<file path="config.mk">
export PLATFORM = asap7
export DESIGN_NAME = dot_product_feeder
export DESIGN_NICKNAME = d
export VERILOG_FILES = /design/src/rtl/dot_product_feeder.sv
export SDC_FILE = /design/constraint.sdc
export NUM_CORES = 1
export LEC_CHECK = 0
export BUFFER_PORTS_ARGS = -buffer_cell BUFx2_ASAP7_75t_R
export CAP_MARGIN = 30
export CORE_AREA = 1.2 1.2 37.5 37.7
export CORNER = TC
export CTS_BUF_LIST = BUFx16f_ASAP7_75t_R
export CTS_CLUSTER_SIZE = 24
export DETAILED_ROUTE_END_ITERATION = 7
export DIE_AREA = 0 0 38.7 38.9
export GPL_TIMING_DRIVEN = 0
export SLEW_MARGIN = 20
export SYNTH_ARGS = -nofsm -noshare
export SYNTH_HDL_FRONTEND = slang
export SYNTH_SLANG_ARGS = --single-unit
</file>
<file path="constraint.sdc">
# times in ps, capacitances in fF
create_clock -name clk -period 470 [get_ports clk]
set_input_delay 94 -clock clk [delete_from_list [all_inputs] [get_ports clk]]
set_output_delay 94 -clock clk [all_outputs]
set_load 2 [all_outputs]
</file>
<file path="src/rtl/dot_product_feeder.sv">
// Transmit side of the dot-product handshake: streams row/vector chunks plus two
// zero flush beats to the MAC controller, then captures its scalar result.
//
// state         | meaning
// S_IDLE        | waiting for start; degenerate jobs answered from here
// S_WAIT_READY  | holding until the controller raises I_am_ready
// S_FETCH       | chunk read strobe to the slice memory
// S_LOAD        | register masked row/vector chunk onto the buses
// S_FLUSH_LOAD  | load zeros onto both buses
// S_FLUSH_SLOT  | idle slot so flush beats cost the same as data beats
// S_PRESENT     | outsider_read_now strobe; beat count advances
// S_WAIT_FINISH | waiting for the controller's finish
module dot_product_feeder #(
    parameter int element_width = 32,
    parameter int no_of_units   = 8,
    parameter int max_total     = 128,
    parameter int addr_width    = 4
) (
    input  logic                                 clk,
    input  logic                                 reset,
    input  logic                                 start,
    input  logic [31:0]                          total,
    output logic                                 mem_rd_en,
    output logic [addr_width-1:0]                mem_addr,
    input  logic [element_width*no_of_units-1:0] row_data,
    input  logic [element_width*no_of_units-1:0] vec_data,
    output logic [element_width*no_of_units-1:0] first_row_plus_additional,
    output logic [element_width*no_of_units-1:0] vector2,
    output logic                                 outsider_read_now,
    input  logic                                 I_am_ready,
    input  logic                                 finish,
    input  logic [element_width-1:0]             dot_product_output,
    output logic [element_width-1:0]             result,
    output logic                                 busy,
    output logic                                 done,
    output logic                                 err
);
    localparam int BUS_W = element_width * no_of_units;
    localparam int CNT_W = addr_width + 2;
    localparam int REM_W = (no_of_units > 1) ? $clog2(no_of_units) : 1;

    typedef enum logic [2:0] {
        S_IDLE, S_WAIT_READY, S_FETCH, S_LOAD,
        S_FLUSH_LOAD, S_FLUSH_SLOT, S_PRESENT, S_WAIT_FINISH
    } state_t;

    state_t                     state_q, state_d;
    logic [CNT_W-1:0]           beat_q, beat_d;
    logic [CNT_W-1:0]           n_chunks_q, n_chunks_d;
    logic [REM_W-1:0]           rem_q, rem_d;
    logic [BUS_W-1:0]           row_q, row_d;
    logic [BUS_W-1:0]           vec_q, vec_d;
    logic [element_width-1:0]   result_q, result_d;
    logic                       done_q, done_d;
    logic                       err_q, err_d;

    logic [BUS_W-1:0]           masked_row, masked_vec;
    logic                       last_chunk;
    logic [CNT_W-1:0]           beat_inc;

    assign last_chunk = (beat_q == n_chunks_q - CNT_W'(1));
    assign beat_inc   = beat_q + CNT_W'(1);

    // Lanes beyond the element count in a partial final chunk are zeroed.
    always_comb begin
        masked_row = row_data;
        masked_vec = vec_data;
        if (last_chunk && (rem_q != '0)) begin
            for (int i = 0; i < no_of_units; i++) begin
                if (i >= int'(rem_q)) begin
                    masked_row[i*element_width +: element_width] = '0;
                    masked_vec[i*element_width +: element_width] = '0;
                end
            end
        end
    end

    always_comb begin
        state_d           = state_q;
        beat_d            = beat_q;
        n_chunks_d        = n_chunks_q;
        rem_d             = rem_q;
        row_d             = row_q;
        vec_d             = vec_q;
        result_d          = result_q;
        err_d             = err_q;
        done_d            = 1'b0;
        mem_rd_en         = 1'b0;
        outsider_read_now = 1'b0;

        unique case (state_q)
            S_IDLE: begin
                if (start) begin
                    if (total == 32'd0) begin
                        done_d   = 1'b1;
                        result_d = '0;
                        err_d    = 1'b0;
                    end else if (total > 32'(max_total)) begin
                        err_d  = 1'b1;
                        done_d = 1'b1;
                    end else begin
                        n_chunks_d = CNT_W'((total + 32'(no_of_units - 1)) / 32'(no_of_units));
                        rem_d      = REM_W'(total % 32'(no_of_units));
                        beat_d     = '0;
                        err_d      = 1'b0;
                        state_d    = S_WAIT_READY;
                    end
                end
            end
            S_WAIT_READY: begin
                if (I_am_ready) begin
                    state_d = (beat_q < n_chunks_q) ? S_FETCH : S_FLUSH_LOAD;
                end
            end
            S_FETCH: begin
                mem_rd_en = 1'b1;
                state_d   = S_LOAD;
            end
            S_LOAD: begin
                row_d   = masked_row;
                vec_d   = masked_vec;
                state_d = S_PRESENT;
            end
            S_FLUSH_LOAD: begin
                row_d   = '0;
                vec_d   = '0;
                state_d = S_FLUSH_SLOT;
            end
            S_FLUSH_SLOT: begin
                state_d = S_PRESENT;
            end
            S_PRESENT: begin
                // The strobe cycle also serves as the ready check, which keeps
                // back-to-back beats exactly three cycles apart.
                outsider_read_now = 1'b1;
                beat_d            = beat_inc;
                if (beat_inc < n_chunks_q + CNT_W'(2)) begin
                    if (I_am_ready) begin
                        state_d = (beat_inc < n_chunks_q) ? S_FETCH : S_FLUSH_LOAD;
                    end else begin
                        state_d = S_WAIT_READY;
                    end
                end else begin
                    state_d = S_WAIT_FINISH;
                end
            end
            S_WAIT_FINISH: begin
                if (finish) begin
                    result_d = dot_product_output;
                    done_d   = 1'b1;
                    state_d  = S_IDLE;
                end
            end
            default: state_d = S_IDLE;
        endcase
    end

    always_ff @(posedge clk or negedge reset) begin
        if (!reset) begin
            state_q    <= S_IDLE;
            beat_q     <= '0;
            n_chunks_q <= '0;
            rem_q      <= '0;
            row_q      <= '0;
            vec_q      <= '0;
            result_q   <= '0;
            done_q     <= 1'b0;
            err_q      <= 1'b0;
        end else begin
            state_q    <= state_d;
            beat_q     <= beat_d;
            n_chunks_q <= n_chunks_d;
            rem_q      <= rem_d;
            row_q      <= row_d;
            vec_q      <= vec_d;
            result_q   <= result_d;
            done_q     <= done_d;
            err_q      <= err_d;
        end
    end

    assign mem_addr                  = beat_q[addr_width-1:0];
    assign first_row_plus_additional = row_q;
    assign vector2                   = vec_q;
    assign result                    = result_q;
    assign busy                      = (state_q != S_IDLE);
    assign done                      = done_q;
    assign err                       = err_q;

endmodule

</file>
<file path="asap7_excerpts/config.mk">
# Excerpt of asap7/config.mk
# A value set with ?= is a default, which the design's own settings replace.
export DONT_USE_CELLS          = *x1p*_ASAP7* *xp*_ASAP7*
export DONT_USE_CELLS          += SDF* ICG*
export IO_PLACER_H             ?= M4
export IO_PLACER_V             ?= M5
export PLACE_DENSITY ?= 0.60
export MIN_ROUTING_LAYER       ?= M2
export MIN_CLK_ROUTING_LAYER   ?= M4
export MAX_ROUTING_LAYER       ?= M7
</file>
<file path="asap7_excerpts/tech.lef">
# Excerpt of asap7/lef/asap7_tech_1x_201209.lef
LAYER M2
  TYPE ROUTING ;
  DIRECTION HORIZONTAL ;
  WIDTH 0.018 ;
  PITCH 0.045 0.036 ;
END M2
LAYER M3
  TYPE ROUTING ;
  DIRECTION VERTICAL ;
  PITCH 0.036 ;
  WIDTH 0.018 ;
END M3
LAYER M4
  TYPE ROUTING ;
  DIRECTION HORIZONTAL ;
  PITCH 0.048 ;
  WIDTH 0.024 ;
END M4
LAYER M5
  TYPE ROUTING ;
  DIRECTION VERTICAL ;
  PITCH 0.048 ;
  WIDTH 0.024 ;
END M5
LAYER M6
  TYPE ROUTING ;
  DIRECTION HORIZONTAL ;
  PITCH 0.064 ;
  WIDTH 0.032 ;
END M6
LAYER M7
  TYPE ROUTING ;
  DIRECTION VERTICAL ;
  PITCH 0.064 ;
  WIDTH 0.032 ;
  TYPE ROUTING ;
  DIRECTION VERTICAL ;
END M7
# Excerpt of asap7/lef/asap7sc7p5t_28_R_1x_220121a.lef
SITE asap7sc7p5t
  CLASS CORE ;
  SIZE 0.054 BY 0.270 ;
END asap7sc7p5t
</file>
<file path="asap7_excerpts/setRC.tcl">
# Excerpt of asap7/setRC.tcl
# kohm/um and fF/um, for estimates until the routed wires are extracted.
set_layer_rc -layer M2 -resistance 4.62311E-02 -capacitance 1.84542E-01
set_layer_rc -layer M3 -resistance 3.63251E-02 -capacitance 1.53955E-01
set_layer_rc -layer M4 -resistance 2.03083E-02 -capacitance 1.89434E-01
set_layer_rc -layer M5 -resistance 1.93005E-02 -capacitance 1.71593E-01
set_layer_rc -layer M6 -resistance 1.18619E-02 -capacitance 1.76146E-01
set_layer_rc -layer M7 -resistance 1.25311E-02 -capacitance 1.47030E-01
set_wire_rc -signal -resistance 3.23151E-02 -capacitance 1.73323E-01
set_wire_rc -clock -resistance 5.13971E-02 -capacitance 1.44549E-01
</file>
<file path="asap7_excerpts/cells.lib">
/* An excerpt, not the whole library; the values are those that the flow read. It holds, for a
   selection of cell families, the type with the most total area after synthesis (run 1). Some cells
   of the worst setup path after layout (run 1) are included. Some of that path's arcs have their
   delay table, in full. Units and nominal conditions, the same in each file, are given once.
   Everything else is left out. */
/* asap7/lib/NLDM/asap7sc7p5t_AO_RVT_TT_nldm_211120.lib.gz */
library (asap7sc7p5t_AO_RVT_TT_nldm_211120) {
  delay_model : table_lookup;
  capacitive_load_unit (1,ff);
  leakage_power_unit : "1pW";
  time_unit : "1ps";
  voltage_unit : "1V";
  nom_temperature : 25;
  nom_voltage : 0.7;
  operating_conditions (PVT_0P7V_25C) {
    process : 1;
    temperature : 25;
    voltage : 0.7;
  }
  cell (AO22x1_ASAP7_75t_R) {
    area : 0.13122;
    leakage_power () {
      value : 109.675;
    }
    pin (Y) {
      direction : output;
      function : "(A1 * A2) + (B1 * B2)";
    }
    pin (A1) {
      direction : input;
      capacitance : 0.373286;
      rise_capacitance : 0.373286;
      fall_capacitance : 0.372736;
    }
    pin (A2) {
      direction : input;
      capacitance : 0.408576;
      rise_capacitance : 0.404259;
      fall_capacitance : 0.408576;
    }
    pin (B1) {
      direction : input;
      capacitance : 0.396932;
      rise_capacitance : 0.396932;
      fall_capacitance : 0.391589;
    }
    pin (B2) {
      direction : input;
      capacitance : 0.423442;
      rise_capacitance : 0.423442;
      fall_capacitance : 0.423239;
    }
  }
}
/* asap7/lib/NLDM/asap7sc7p5t_INVBUF_RVT_TT_nldm_220122.lib.gz */
library (asap7sc7p5t_INVBUF_RVT_TT_nldm_211120) {
  cell (INVx1_ASAP7_75t_R) {
    area : 0.04374;
    leakage_power () {
      value : 51.1588;
    }
    pin (Y) {
      direction : output;
      function : "!A";
    }
    pin (A) {
      direction : input;
      capacitance : 0.619928;
      rise_capacitance : 0.619928;
      fall_capacitance : 0.619647;
    }
  }
}
/* asap7/lib/NLDM/asap7sc7p5t_SEQ_RVT_TT_nldm_220123.lib */
library (asap7sc7p5t_SEQ_RVT_TT_nldm_220123) {
  cell (DFFASRHQNx1_ASAP7_75t_R) {
    area : 0.37908;
    leakage_power () {
      value : 288.555;
    }
    pin (QN) {
      direction : output;
      function : "IQN";
    }
    pin (CLK) {
      direction : input;
      capacitance : 0.462899;
      rise_capacitance : 0.462899;
      fall_capacitance : 0.461096;
    }
    pin (D) {
      direction : input;
      capacitance : 0.561679;
      rise_capacitance : 0.561679;
      fall_capacitance : 0.558755;
    }
    pin (RESETN) {
      direction : input;
      capacitance : 0.73979;
      rise_capacitance : 0.73979;
      fall_capacitance : 0.737324;
    }
    pin (SETN) {
      direction : input;
      capacitance : 1.07945;
      rise_capacitance : 1.07724;
      fall_capacitance : 1.07945;
    }
    ff (IQN,IQNN) {
      clear : "!SETN";
      clocked_on : "CLK";
      next_state : "!D";
      preset : "!RESETN";
    }
  }
}
/* asap7/lib/NLDM/asap7sc7p5t_SIMPLE_RVT_TT_nldm_211120.lib.gz */
library (asap7sc7p5t_SIMPLE_RVT_TT_nldm_211120) {
  lu_table_template (delay_template_7x7_x1) {
    variable_1 : input_net_transition;
    variable_2 : total_output_net_capacitance;
  }
  cell (NAND2x1_ASAP7_75t_R) {
    area : 0.08748;
    pin (Y) {
      direction : output;
      function : "(!A) + (!B)";
      timing () {
        related_pin : "A";
        timing_sense : negative_unate;
        timing_type : combinational;
        cell_fall (delay_template_7x7_x1) {
          index_1 ("5, 10, 20, 40, 80, 160, 320");
          index_2 ("0.72, 1.44, 2.88, 5.76, 11.52, 23.04, 46.08");
          values ( \
            "7.47976, 9.5856, 13.7298, 21.9732, 38.4309, 71.3278, 137.124", \
            "8.81233, 10.9406, 15.108, 23.3538, 39.8414, 72.7334, 138.525", \
            "10.6367, 13.1409, 17.5877, 25.8649, 42.3261, 75.2554, 141.041", \
            "13.2224, 16.3091, 21.5071, 30.6774, 47.2905, 80.2345, 145.816", \
            "16.2852, 20.5129, 27.1652, 38.1793, 56.6533, 89.7456, 155.222", \
            "19.0939, 25.0875, 34.4201, 48.9438, 71.4605, 108.493, 174.931", \
            "19.7212, 28.5903, 42.0332, 62.3251, 92.2146, 137.981, 212.166" \
          );
        }
      }
    }
    pin (A) {
      direction : input;
      capacitance : 0.990183;
      rise_capacitance : 0.990183;
      fall_capacitance : 0.953971;
    }
    pin (B) {
      direction : input;
      capacitance : 0.990331;
      rise_capacitance : 0.988843;
      fall_capacitance : 0.990331;
    }
  }
  cell (OR4x1_ASAP7_75t_R) {
    area : 0.10206;
    pin (Y) {
      direction : output;
      function : "(A) + (B) + (C) + (D)";
      timing () {
        related_pin : "D";
        timing_sense : positive_unate;
        timing_type : combinational;
        cell_fall (delay_template_7x7_x1) {
          index_1 ("5, 10, 20, 40, 80, 160, 320");
          index_2 ("0.72, 1.44, 2.88, 5.76, 11.52, 23.04, 46.08");
          values ( \
            "36.674, 40.7448, 47.3437, 58.3922, 78.1093, 115.792, 190.54", \
            "37.6846, 41.7428, 48.3407, 59.393, 79.099, 116.809, 191.546", \
            "39.549, 43.6281, 50.2253, 61.2706, 80.98, 118.685, 193.412", \
            "42.9612, 47.0284, 53.5922, 64.6341, 84.3385, 122.039, 196.768", \
            "47.8582, 52.0525, 58.8766, 70.0989, 89.9795, 127.712, 202.461", \
            "54.7942, 59.236, 66.3184, 77.8726, 98.0583, 136.125, 210.858", \
            "65.7483, 70.5089, 78.165, 90.1969, 110.737, 148.931, 224.166" \
          );
        }
      }
    }
    pin (A) {
      direction : input;
      capacitance : 0.596175;
      rise_capacitance : 0.596175;
      fall_capacitance : 0.592498;
    }
    pin (B) {
      direction : input;
      capacitance : 0.551855;
      rise_capacitance : 0.541074;
      fall_capacitance : 0.551855;
    }
    pin (C) {
      direction : input;
      capacitance : 0.547777;
      rise_capacitance : 0.537029;
      fall_capacitance : 0.547777;
    }
    pin (D) {
      direction : input;
      capacitance : 0.567232;
      rise_capacitance : 0.554792;
      fall_capacitance : 0.567232;
    }
  }
}
</file>
After elaboration in Yosys (flattened, before gate mapping)
Cells that the tools add are included.
{ "op_classes": {"n_addsub": 4, "magnitude_cmp": 11, "n_eq_ne": 14, "muxes": 44, "n_bitwise": 2, "n_reduce_logical": 14} }
{ "op_table": {"columns": ["op", "n"], "rows": [
  ["$pmux 256 s2", 2],
  ["$mux 32", 17],
  ["$mux 256", 2],
  ["$pmux 32 s2", 1],
  ["$gt 32x8->1 const B", 1],
  ["$logic_not 32->1", 1],
  ["$mux 3", 9],
  ["$pmux 3 s7", 1],
  ["$lt 6x6->1", 3],
  ["$mux 6", 3],
  ["$eq 3x3->1 const B", 4],
  ["$ne 2x2->1 const B", 6],
  ["$pmux 6 s2", 1],
  ["$reduce_and 4->1", 3],
  ["$add 9x3->9 const B", 1],
  ["$ge 3x3->1 const A", 3],
  ["$mux 1", 7],
  ["$add 6x1->6 const B", 1],
  ["$add 6x2->6 const B", 1],
  ["$eq 3x2->1 const B", 2],
  ["$eq 6x6->1", 1],
  ["$ge 1x3->1 const A", 2],
  ["$ge 2x3->1 const A", 2],
  ["$reduce_bool 2->1", 3],
  ["10 further kinds", 12]
]} }
{ "word_totals": {"reg_bits": 564, "inputBits": 581, "out_inout_bits": 553, "elab_cells": 98} }

Longest topological paths before layout
Gate-level depths: netlist (run 1).
{ "depth": {"word_depth": 6, "ltp_mapped": 11, "ltp_nobuf": 8} }

Worst setup path before layout (run 1)
No wires, ideal clock.
{ "synth_timing": {"path_kind": "reg2reg", "start": "reg n_chunks_q[0]", "end": "reg row_q[36], in the netlist first_row_plus_additional[36]", "setup_ps": 8.7, "arrival_time_ps": 349.0, "required_time_ps": 461.3, "path_slack_ps": 112.3, "stages_incl_launch_ff": 10, "path_buffers": 1, "synth_period_minus_slack_ps": 357.7, "path_cell_list": "DFFASRHQNx1 -> INVx1 -> NAND2x1 -> AO32x1 -> AO21x1 -> OR4x1 -> OR2x2 -> OR3x2 -> BUFx6f -> AO32x1"} }
{ "synth_between": {"elab_chain_cells": 5} }
{ "synth_lines": {"columns": ["item", "line_no", "source"], "rows": [
  ["start, declared", "49", "logic [CNT_W-1:0] n_chunks_q, n_chunks_d;"],
  ["start signal, assigned", "172", "n_chunks_q <= n_chunks_d;"],
  ["$sub 6x1->6", "61", "assign last_chunk = (beat_q == n_chunks_q - CNT_W'(1));"],
  ["$eq 6x6->1", "61", null],
  ["$logic_and 1x1->1", "68", "if (last_chunk && (rem_q != '0)) begin"],
  ["$mux 256", "68", null],
  ["$pmux 256 s2", "91", "unique case (state_q)"],
  ["end signal, assigned", "174", "row_q <= row_d;"],
  ["end, declared", "51", "logic [BUS_W-1:0] row_q, row_d;"]
]} }
No other way between the ends.
A chain may end at the register's enable or synchronous reset.

Final worst setup path (run 1)
{ "layout_timing": {"start": "reg n_chunks_q[0]", "end": "reg row_q[169], in the netlist first_row_plus_additional[169]"} }
The elaborated chain is that of the path after synthesis.

Cells and area after synthesis (run 1), for the excerpt's cell types
{ "synth_cell_usage": {"columns": ["cell", "n", "total_area_um2"], "rows": [
  ["DFFASRHQNx1", 564, 213.801],
  ["AO22x1", 418, 54.850],
  ["INVx1", 568, 24.844],
  ["NAND2x1", 19, 1.662],
  ["OR4x1", 8, 0.816],
  ["other types (31)", 444, 44.119],
  ["total", 2021, 340.093]
]} }

Worst setup path after layout (run 1), arc by arc
Extracted parasitics: loads include the wires, and delays are computed at the effective capacitance, not at the whole load.
{ "layout_launch": {"path_kind": "reg2reg", "launch_clock_arrival_ps": 79.8} }
{ "layout_arcs": {"columns": ["cell", "arc", "edges", "wire_delay_in_ps", "in_slew_ps", "load_cap_fF", "arc_delay_ps", "t_out_ps"], "rows": [
  ["DFFASRHQNx1", "CLK -> QN", "rise -> fall", 0.0, 15.3, 5.12, 80.9, 160.7],
  ["INVx1", "A -> Y", "fall -> rise", 0.3, 54.9, 3.57, 35.1, 196.2],
  ["NAND2x1", "A -> Y", "rise -> fall", 0.3, 44.1, 0.71, 13.5, 210.0],
  ["AO32x1", "B2 -> Y", "fall -> fall", 0.1, 12.1, 0.82, 31.2, 241.2],
  ["AO21x1", "B -> Y", "fall -> fall", 0.1, 12.9, 0.65, 22.5, 263.8],
  ["OR4x1", "D -> Y", "fall -> fall", 0.1, 9.3, 0.55, 36.6, 300.5],
  ["OR2x2", "B -> Y", "fall -> fall", 0.0, 12.6, 5.29, 32.6, 333.1],
  ["OA21x2", "A1 -> Y", "fall -> fall", 0.4, 25.4, 3.38, 33.0, 366.5],
  ["BUFx2", "A -> Y", "fall -> fall", 1.1, 19.1, 10.34, 36.6, 404.3],
  ["BUFx2", "A -> Y", "fall -> fall", 5.9, 47.1, 9.75, 44.8, 455.0],
  ["AO22x1", "B1 -> Y", "fall -> fall", 6.3, 45.4, 0.91, 37.7, 499.0]
]} }
{ "layout_capture": {"arrival_time_ps": 499.1, "required_time_ps": 542.5, "path_slack_ps": 43.4} }

==> flow_summary.yaml, run 1 <==
floorplan:
  fp.dieH_um: 38.90
  io_pins: 1134
  design.die.area_um2: 1505
  rows: 134
  initial_core_util_pct: 25.94
  dieWidth_um: 38.70
  core-area_um2: 1311
layout:
  nFillCells: 6303
  antenna_cells: 0
  utilization_pct: 36.20
  drive_gt1_share_pct: 37.34
  syn_to_final_growth_pct: 39.53
  fin_nets: 4343
  design_area_um2: 474.5
critical_path:
  cp.buffers_inverters: 3
  cpMaxStageDelayCell: "DFFASRHQNx1"
  crit_family: "compound AO/OA/AOI/OAI gates"
  slowest_delay_ps: 81
  crit_type: "reg2reg"
  worst-endpoint-required_ps: 543
  critPathLaunchType: "flip-flop"
  crit_chain: "INVx1 -> NAND2x1 -> AO32x1 -> AO21x1 -> OR4x1 -> OR2x2 -> OA21x2 -> BUFx2 -> BUFx2 -> AO22x1"
  critPathLaunch: "n_chunks_q[0]$_DFFE_PN0P_"
  crit_top_cell: "BUFx2"
  r2r_start: "n_chunks_q[0]$_DFFE_PN0P_"
  crit_fanout: 10
  critPathArrivalTime_ps: 499
  worstSetupEndpointType: "flip-flop"
power_and_ir_drop:
  swShare_pct: 39.29
  cellInternalPower_uw: 4046
  peakVddDrop_v: 0.003947
  seq_power_share_pct: 34.2
  p_leak_uw: 0.2954
  clkPwrFrac_pct: 16.1
  pwr-share-comb_pct: 49.6
  powerDensity_nw_per_um2: 14040
  p_sw_uw: 2619
sta:
  hold_viol: 0
  fin_crit_ps: 426.6
  maxSlewViolCount: 0
  whs_ps: 24.97
  fin_crit_sh_pct: 90.77
  worst_pin_slew_ps: 179.8
  clock_skew_ps: 12.99
  rsz0062_at_grt: "false"
  relSlewSlack_pct: 43.81
  fmax_mhz: 2344
  setup_viol_count_final: 0
drt:
  vias: 28650
  drtPass1Iterations: 4
  wirelength_mm: 13.19
  ant_nets: 0
  drc: 0
  wl_per_cell_um: 3.198
  avgViaCountPerCell: 6.948
  drt-initial-drc-count: 660
synthesis:
  syn_area_per_cell_um2: 0.1683
  async_flop_share_pct: 100.0
  yosysWarnings: 1
  synthCells: 2021
  synth.top_cell.area_share_pct: 62.87
  synth_area_leaders: "DFFASRHQNx1, AO22x1, INVx1"
  ys_ff_latch: 564
  yosys.area.top_type: "DFFASRHQNx1"
  synth.distinct_cells: 36
  ys_seq_area_share_pct: 62.87
  synth_top_flop_cell: "DFFASRHQNx1"
  synth_area_um2: 340.1
clock_network:
  clock-sinks: 564
  cts_setup_buffers: 0
  cts_buffers: 34
  clk_latency_ps: 86
  htree_levels: 2
  cts_tree: "done"
  clockRootBuffer: "BUFx16f"
  cts_buffer_depth: 3
  path_clk_slew_ps: 17
  cts_resized: 0
hold_path:
  hp-class: "in2async"
placed_design:
  portBuffers: 1133
  placed_cell_area_um2: 460.7
  globalplace.congestion: 0.6048
  dp_hpwl_mm: 10.83
grt:
  grtUsagem3_pct: 18.34
  grtUsagem2_pct: 19.58
  grt_pass1_vias: 25030
  busiest_layer: "M2"
  grt_pass1_wl_mm: 17.94
  grt_overflow: 0
  grt_util_all_layers_pct: 10.04
  grt_max_degree: 82
  grt_use_m4_pct: 7.047
status:
  status: "finished clean"
job:
  max_cap_violations: 0
per-stage QoR:
stage	setup WS (ps)	instances	power [uW]	TNS, ps
after CTS	40.07	4123	6704	0
after floorplan	112.3	2584	4361	0
after global routing	29.32	4123	6924	0
final	43.39	4123	6665	0
after global placement	-787.1	4053	5628	-381998
after detailed placement	46.44	4061	5630	0
state kept, by name (all words and copies together), names as in the netlist:
signal / count
state_q: 3
first_row_plus_additional: 256
rem_q: 3
err: 1
vector2: 256
beat_q: 6
result: 32
n_chunks_q: 6
done: 1
area by class of cell:
cell class                      count  area (um2)  area share [%]
Buffer                            151       11.69           2.464
Clock buffer                       34       10.91           2.298
Clock inverter                     27       2.843          0.5991
Inverter                          569       24.92           5.251
Multi-Input combinational cell    736       89.64           18.89
Sequential cell                   564       213.8           45.05
Tap cell                          336       9.798           2.065
Tie cell                          564       24.67           5.199
Timing Repair Buffer             1142       86.27           18.18
kinds of logic (layout without fill, tap and decap cells):
logic type | Yosys count | after routing | synth area share [%]
buffers and inverters | 720 | 1923 | 10.76
AO/OA/AOI/OAI | 618 | 618 | 22.81
flip-flops | 564 | 564 | 62.87
AND/OR/NAND/NOR | 101 | 101 | 2.765
XOR/XNOR | 14 | 14 | 0.6688
adder cells (fa/ha/maj) | 3 | 3 | 0.1158
other | 1 | 564 | 0.01286
worst paths after layout:
| check | endpoint | slack, ps | depth (start not counted) |
|---|---|---|---|
| setup / recovery | first_row_plus_additional[169]$_DFFE_PN0P_ | 43 | 10 |
| hold / removal | first_row_plus_additional[101]$_DFFE_PN0P_ | 25 | 2 |
| setup reg to reg | first_row_plus_additional[169]$_DFFE_PN0P_ | 43 | 10 |
| hold reg to reg | first_row_plus_additional[56]$_DFFE_PN0P_ | 67 | 2 |
| max in group asynchronous | vector2[107]$_DFFE_PN0P_ | 50 | 7 |
| min in group clk | vector2[75]$_DFFE_PN0P_ | 26 | 2 |
cell usage in the layout, fill, tap and decap left out, drive strengths merged:
| cell type | instances |
|---|---|
| AND2 | 11 |
| AND3 | 15 |
| AND4 | 2 |
| AO21 | 28 |
| AO22 | 418 |
| AO221 | 1 |
| AO32 | 130 |
| AOI21 | 4 |
| AOI211 | 2 |
| AOI22 | 2 |
| BUF | 1327 |
| CKINVDC | 3 |
| DFFASRHQN | 564 |
| INV | 593 |
| MAJ | 3 |
| NAND2 | 19 |
| NAND3 | 2 |
| NOR2 | 11 |
| NOR3 | 2 |
| OA21 | 18 |
| OA211 | 4 |
| OA22 | 1 |
| OA31 | 2 |
| OAI21 | 7 |
| OAI22 | 1 |
| OR2 | 7 |
| OR3 | 20 |
| OR4 | 8 |
| OR5 | 4 |
| TIEHI | 564 |
| XNOR2 | 10 |
| XOR2 | 4 |
timing repair:
| item | in CTS | in global routing |
|---|---|---|
| hold buffers | 1 | 0 |
| endpoints found under the setup margin | 0 | 0 |
| endpoints found under the hold margin | 1 | 0 |
synthesized netlist by cell type, types with 2 or more instances:
library cell / count
AOI21x1: 4
OAI21x1: 7
OA211x2: 4
XNOR2x2: 8
OR5x1: 4
AND3x1: 15
AND2x2: 11
AND4x1: 2
OR4x1: 8
NAND2x1: 19
AO32x1: 130
OA31x2: 2
BUFx6f: 8
BUFx2: 136
OR2x2: 7
DFFASRHQNx1: 564
AO22x1: 418
MAJx2: 3
NOR2x1: 11
NOR3x1: 2
INVx1: 568
AO21x1: 28
XOR2x2: 4
BUFx3: 7
NAND3x1: 2
AOI211x1: 2
OR3x1: 19
OA21x2: 18
XNOR2x1: 2
AOI22x1: 2
worst register-to-register path: stages, from the launching register on:
cell and delay [ps]:
DFFASRHQNx1 81, INVx1 35, NAND2x1 14, AO32x1 31, AO21x1 23, OR4x1 37, OR2x2 33, OA21x2 33
BUFx2 38, BUFx2 51, AO22x1 44
power by group through the flow:
stage	registers [uW]	logic [uW]	clock network, uW
6_report	2280	3310	1080
5_1_grt	2310	3490	1130
4_1_cts	2280	3330	1090
3_5_place_dp	2310	3320	0
3_3_place_gp	2330	3300	0
2_1_floorplan	2290	2070	0
layer usage:
| metal | wire, um | vias up | share of wire (%) |
|---|---|---|---|
| M3 | 5634 | 2536 | 43 |
| M6 | 1 | 0 | 0.0076 |
| M2 | 4004 | 15640 | 30 |
| M4 | 2340 | 797 | 18 |
| M7 | 0 | - | 0 |
| M5 | 1206 | 8 | 9.1 |
| M1 | - | 9663 | - |
Note: power is estimated with default switching activity, not from simulation.
==> run 2: changes to the inputs <==
ABC_AREA = 1   (was unset)
CORE_AREA = 1.2 1.2 37.7 37.9   (was 1.2 1.2 37.5 37.7)
DIE_AREA = 0 0 38.9 39.1   (was 0 0 38.7 38.9)
==> flow_summary.yaml, run 2 <==
clock_network:
  path_clk_slew_ps: 17
  htree_levels: 2
  clk_latency_ps: 84
  cts_tree: "done"
  cts_resized: 0
  cts.hold.buffers_added: 0
  cts_buffer_depth: 3
  cts_setup_buffers: 0
  cts_buffers: 36
  clockRootBuffer: "BUFx16f"
  clock-sinks: 564
sta:
  tns_ps: 0
  hold_viol: 0
  maxSlewViolCount: 0
  fin_crit_ps: 411.7
  fin_ws_ps: 58.28
  fmax_mhz: 2429
  rsz0062_at_grt: "false"
  fin_crit_sh_pct: 87.60
  worst_pin_slew_ps: 207.1
  relSlewSlack_pct: 35.27
  setup_viol_count_final: 0
  clock_skew_ps: 10.38
grt:
  grt_pass1_vias: 29270
  grt_util_all_layers_pct: 11.50
  grt_pass1_wl_mm: 20.74
  grt_max_degree: 80
  grt_overflow: 0
floorplan:
  io_pins: 1134
  fp.dieH_um: 39.10
  design.die.area_um2: 1521
  core-area_um2: 1329
  rows: 135
  initial_core_util_pct: 30.38
  dieWidth_um: 38.90
power_and_ir_drop:
  p_sw_uw: 3069
  p_total_uw: 7018
  swShare_pct: 43.73
  clkPwrFrac_pct: 15.7
  p_leak_uw: 0.3763
  powerDensity_nw_per_um2: 13030
  pwr-share-comb_pct: 52.5
  seq_power_share_pct: 31.7
  peakVddDrop_v: 0.003984
  cellInternalPower_uw: 3949
synthesis:
  ys_seq_area_share_pct: 52.97
  syn_area_per_cell_um2: 0.1476
  synth.distinct_cells: 41
  synth.top_cell.area_share_pct: 52.97
  synthCells: 2734
  synth_top_flop_cell: "DFFASRHQNx1"
  synth_area_leaders: "DFFASRHQNx1, NAND2x1, OAI21x1"
  yosysWarnings: 1
  synth_area_um2: 403.6
  synthTopCellsByCount: "NAND2x1, INVx1, DFFASRHQNx1, OAI21x1, BUFx2"
  yosysMostFrequentCell: "NAND2x1"
  yosys.area.top_type: "DFFASRHQNx1"
  ys_ff_latch: 564
  async_flop_share_pct: 100.0
layout:
  drive_gt1_share_pct: 32.19
  utilization_pct: 40.53
  fin_nets: 5057
  antenna_cells: 0
  nFillCells: 6839
  syn_to_final_growth_pct: 33.42
  layout_commonest_cell: "BUFx2"
  mostFrequentLayoutCells: "BUFx2, NAND2x1, INVx1"
placed_design:
  dp_hpwl_mm: 12.40
  portBuffers: 1133
  globalplace.congestion: 0.6431
  dp_slack_ps: 36.21
drt:
  drc: 0
  wirelength_mm: 15.12
  ant_nets: 0
  wl_per_cell_um: 3.125
  vias: 33260
  drt-initial-drc-count: 713
  avgViaCountPerCell: 6.872
  drtPass1Iterations: 4
hold_path:
  hp-class: "in2async"
critical_path:
  worstSetupEndpointType: "flip-flop"
  worst-endpoint-required_ps: 530
  rrSetupSlack_ps: 58
  crit_type: "reg2reg"
  crit_fanout: 10
  critPathLaunchType: "flip-flop"
  critPathArrivalTime_ps: 471
  ff2ff_path_depth: 8
status:
  status: "finished clean"
job:
  max_cap_violations: 0
run 2: changes by cell type after synthesis, sizes merged, moves of 10 or more:
cell   delta
NAND2   +582
AO22    -322
OAI21   +267
OAI22    +66
AND3     +57
BUF      +48
NOR2     +31
AOI21    +19
OR3      -17
OA21     -14
NAND3    +11
AO21     -10
INV      +10
run 2: stage by stage:
| stage | instance area [um2] | hold slack, ps | cells |
|---|---|---|---|
| 6_report | 538.5 | 11.09 | 4840 |
| 5_1_grt | 538.5 | 4.531 | 4840 |
| 4_1_cts | 538.5 | 5.106 | 4840 |
| 3_5_place_dp | 524.3 | 57.27 | 4776 |
| 3_3_place_gp | 520.7 | 57.24 | 4768 |
| 2_1_floorplan | 428.2 | 55.90 | 3297 |
run 2: final timing paths:
| check | from | end |
|---|---|---|
| setup / recovery | state_q[1]$_DFFE_PN0P_ | first_row_plus_additional[162]$_DFFE_PN0P_ |
| min in group clk | dot_product_output[16] | result[16]$_DFFE_PN0P_ |
| hold reg to reg | first_row_plus_additional[210]$_DFFE_PN0P_ | first_row_plus_additional[210]$_DFFE_PN0P_ |
| hold / removal | reset | first_row_plus_additional[175]$_DFFE_PN0P_ |
| max in group asynchronous | reset | first_row_plus_additional[252]$_DFFE_PN0P_ |
| setup reg to reg | state_q[1]$_DFFE_PN0P_ | first_row_plus_additional[162]$_DFFE_PN0P_ |
run 2: power groups by stage:
| stage | clock network (uW) | logic (uW) | registers (uW) |
|---|---|---|---|
| floorplan | 0 | 2460 | 2240 |
| global placement | 0 | 3680 | 2280 |
| detailed placement | 0 | 3700 | 2260 |
| CTS | 1110 | 3720 | 2230 |
| global route | 1160 | 3880 | 2250 |
| finish | 1100 | 3690 | 2230 |
run 2: cell families (layout without fill, tap and decap cells):
logic type / after synthesis / after routing / share of synthesized area, %
AO/OA/AOI/OAI: 613 / 613 / 18.43
XOR/XNOR: 17 / 17 / 0.6827
adder cells (fa/ha/maj): 4 / 4 / 0.1300
buffers and inverters: 778 / 1983 / 10.66
flip-flops: 564 / 564 / 52.97
other: 1 / 564 / 0.01084
AND/OR/NAND/NOR: 757 / 757 / 17.12
run 2: routing by layer:
| metal | vias up | part of all wire (%) | wire (um) | global-route usage [%] |
|---|---|---|---|---|
| M1 | 11520 | - | - | - |
| M2 | 18230 | 32 | 4912 | 23.65 |
| M3 | 2649 | 42 | 6282 | 20.16 |
| M4 | 848 | 16 | 2371 | 7.236 |
| M5 | 14 | 10 | 1513 | 6.265 |
| M6 | 6 | 0.12 | 18 | 0.1247 |
| M7 | - | 0.17 | 25 | 0.1638 |
run 2: final cells by class:
class | instances | area, um2 | share of cell area, %
clock buffers | 36 | 11.55 | 2.144
well taps | 338 | 9.856 | 1.830
plain buffers | 199 | 17.53 | 3.254
flip-flops and latches | 564 | 213.8 | 39.70
repair buffers | 1141 | 86.20 | 16.01
clock inverters | 28 | 2.654 | 0.4928
inverters | 579 | 25.50 | 4.735
tie cells | 564 | 24.67 | 4.581
multi-input cells | 1391 | 146.7 | 27.25
run 2: critical path: stages, from the launching register on:
cell	delay, ps
DFFASRHQNx1	82
NOR2x1	28
AND2x2	26
BUFx2	32
NOR2x1	55
BUFx2	59
BUFx2	60
NAND2x1	22
OAI21x1	11
==> run 3: changes to the inputs <==
CELL_PAD_IN_SITES_DETAIL_PLACEMENT = 1   (was unset)
CELL_PAD_IN_SITES_GLOBAL_PLACEMENT = 1   (was unset)
CORE_AREA = 1.2 1.2 37.1 37.3   (was 1.2 1.2 37.7 37.9)
DIE_AREA = 0 0 38.3 38.5   (was 0 0 38.9 39.1)
PLACE_DENSITY_LB_ADDON = 0.1   (was unset)
==> flow_summary.yaml, run 3 (same netlist as run 2, synthesis figures left out) <==
sta:
  rsz0062_at_grt: "false"
  fmax_mhz: 2442
  hold_viol: 0
  setup_viol_count_final: 0
  clock_skew_ps: 10.67
  worst_pin_slew_ps: 206.8
  tns_ps: 0
  fin_crit_ps: 409.5
  relSlewSlack_pct: 35.39
  fin_crit_sh_pct: 87.12
  maxSlewViolCount: 0
placed_design:
  portBuffers: 1133
  placedCellCount: 4771
  globalplace.congestion: 0.6193
  placed_cell_area_um2: 524.2
  dp_hpwl_mm: 12.95
layout:
  nFillCells: 8497
  fin_cells: 4833
  ff_latch_area_um2: 213.8
  multiInputGateArea_um2: 146.7
  fin_nets: 5057
  syn_to_final_growth_pct: 33.26
  layout_commonest_cell: "BUFx2"
  mostFrequentLayoutCells: "BUFx2, NAND2x1, INVx1"
  antenna_cells: 0
  design_area_um2: 537.9
  drive_gt1_share_pct: 32.16
critical_path:
  crit_chain: "BUFx2 -> BUFx2 -> BUFx2 -> AND3x1 -> BUFx2"
  worst-endpoint-required_ps: 376
  critPathLaunchType: "flip-flop"
  cp.buffers_inverters: 4
  crit_fanout: 10
  crit_top_cell: "BUFx2"
  crit_family: "buffers and inverters"
  rrSetupSlack_ps: 70
  cpMaxStageDelayCell: "DFFASRHQNx1"
  slowest_delay_ps: 54
  critPathArrivalTime_ps: 315
  crit_type: "reg2out"
  worstSetupEndpointType: "output port"
floorplan:
  design.die.area_um2: 1475
  dieWidth_um: 38.30
  rows: 133
  fp.dieH_um: 38.50
  initial_core_util_pct: 31.35
  core-area_um2: 1288
  io_pins: 1134
grt:
  grt_overflow: 0
  grt_pass1_wl_mm: 21.68
  grt_util_all_layers_pct: 12.53
  grt_pass1_vias: 29810
  grt_max_degree: 78
clock_network:
  htree_levels: 2
  cts_resized: 0
  clock-sinks: 564
  cts.hold.buffers_added: 0
  cts_buffer_depth: 3
  cts_tree: "done"
  clk_latency_ps: 84
  clockRootBuffer: "BUFx16f"
  cts_setup_buffers: 0
  cts_buffers: 36
  path_clk_slew_ps: 17
drt:
  ant_nets: 0
  avgViaCountPerCell: 6.833
  drtPass1Iterations: 4
  wl_per_cell_um: 3.293
  drt-initial-drc-count: 623
  wirelength_mm: 15.92
  vias: 33020
  drc: 0
power_and_ir_drop:
  powerDensity_nw_per_um2: 13070
  p_leak_uw: 0.3764
  p_total_uw: 7032
  peakVddDrop_v: 0.003887
status:
  status: "finished clean"
hold_path:
  hp-class: "in2async"
job:
  max_cap_violations: 0
==> run 3: layout make-up <==
| cell class | instances | area share (%) |
|---|---|---|
| flip-flops and latches | 564 | 39.75 |
| well taps | 333 | 1.805 |
| inverters | 579 | 4.741 |
| plain buffers | 199 | 3.258 |
| repair buffers | 1141 | 16.03 |
| multi-input cells | 1391 | 27.28 |
| tie cells | 564 | 4.587 |
| clock buffers | 37 | 2.207 |
| clock inverters | 25 | 0.3416 |
==> run 3: path summary, 6_finish.rpt <==
check / startpoint / to / cells after the start
setup / recovery: state_q[2]$_DFFE_PN0P_ / mem_rd_en / 5
hold / removal: reset / first_row_plus_additional[88]$_DFFE_PN0P_ / 1
setup reg to reg: n_chunks_q[2]$_DFFE_PN0P_ / first_row_plus_additional[74]$_DFFE_PN0P_ / 10
hold reg to reg: first_row_plus_additional[206]$_DFFE_PN0P_ / first_row_plus_additional[206]$_DFFE_PN0P_ / 1
max in group asynchronous: reset / first_row_plus_additional[14]$_DFFE_PN0P_ / 3
min in group clk: dot_product_output[25] / result[25]$_DFFE_PN0P_ / 2
==> run 3: worst register-to-register path, stage delays in order (launching register included) <==
cell and delay [ps]:
DFFASRHQNx1 61, BUFx6f 28, XOR2x2 41, XNOR2x2 36, AND3x4 27, NAND3x2 21, INVx4 15, NAND2x2 23
NOR2x2 48, BUFx12f 58, OAI21x1 18
==> run 3: per-layer routing <==
| metal | track usage (%) | routed length [um] | part of all wire (%) |
|---|---|---|---|
| M2 | 26.07 | 5550 | 35 |
| M3 | 21.59 | 6454 | 41 |
| M4 | 8.097 | 2292 | 14 |
| M5 | 7.000 | 1618 | 10 |
| M6 | 0 | 0 | 0 |
| M7 | 0 | 0 | 0 |
==> run 3: power breakdown <==
group          total [uW]  internal, uW  leakage (uW)  switching [uW]
clock network        1110           560        0.0206             553
logic                3690          1350         0.265            2340
registers            2230          2040        0.0911             181
total                7030          3960         0.376            3070
==> run 3: per-stage QoR <==
stage | hold WS [ps] | worst slack, ps | util, %
2_1_floorplan | 55.90 | 119.6 | -
3_3_place_gp | 57.33 | -798.9 | 40.43
3_5_place_dp | 57.39 | 56.74 | 40.71
4_1_cts | 5.861 | 43.65 | 41.77
5_1_grt | 7.013 | 40.03 | 41.77
6_report | 10.61 | 60.53 | 41.77
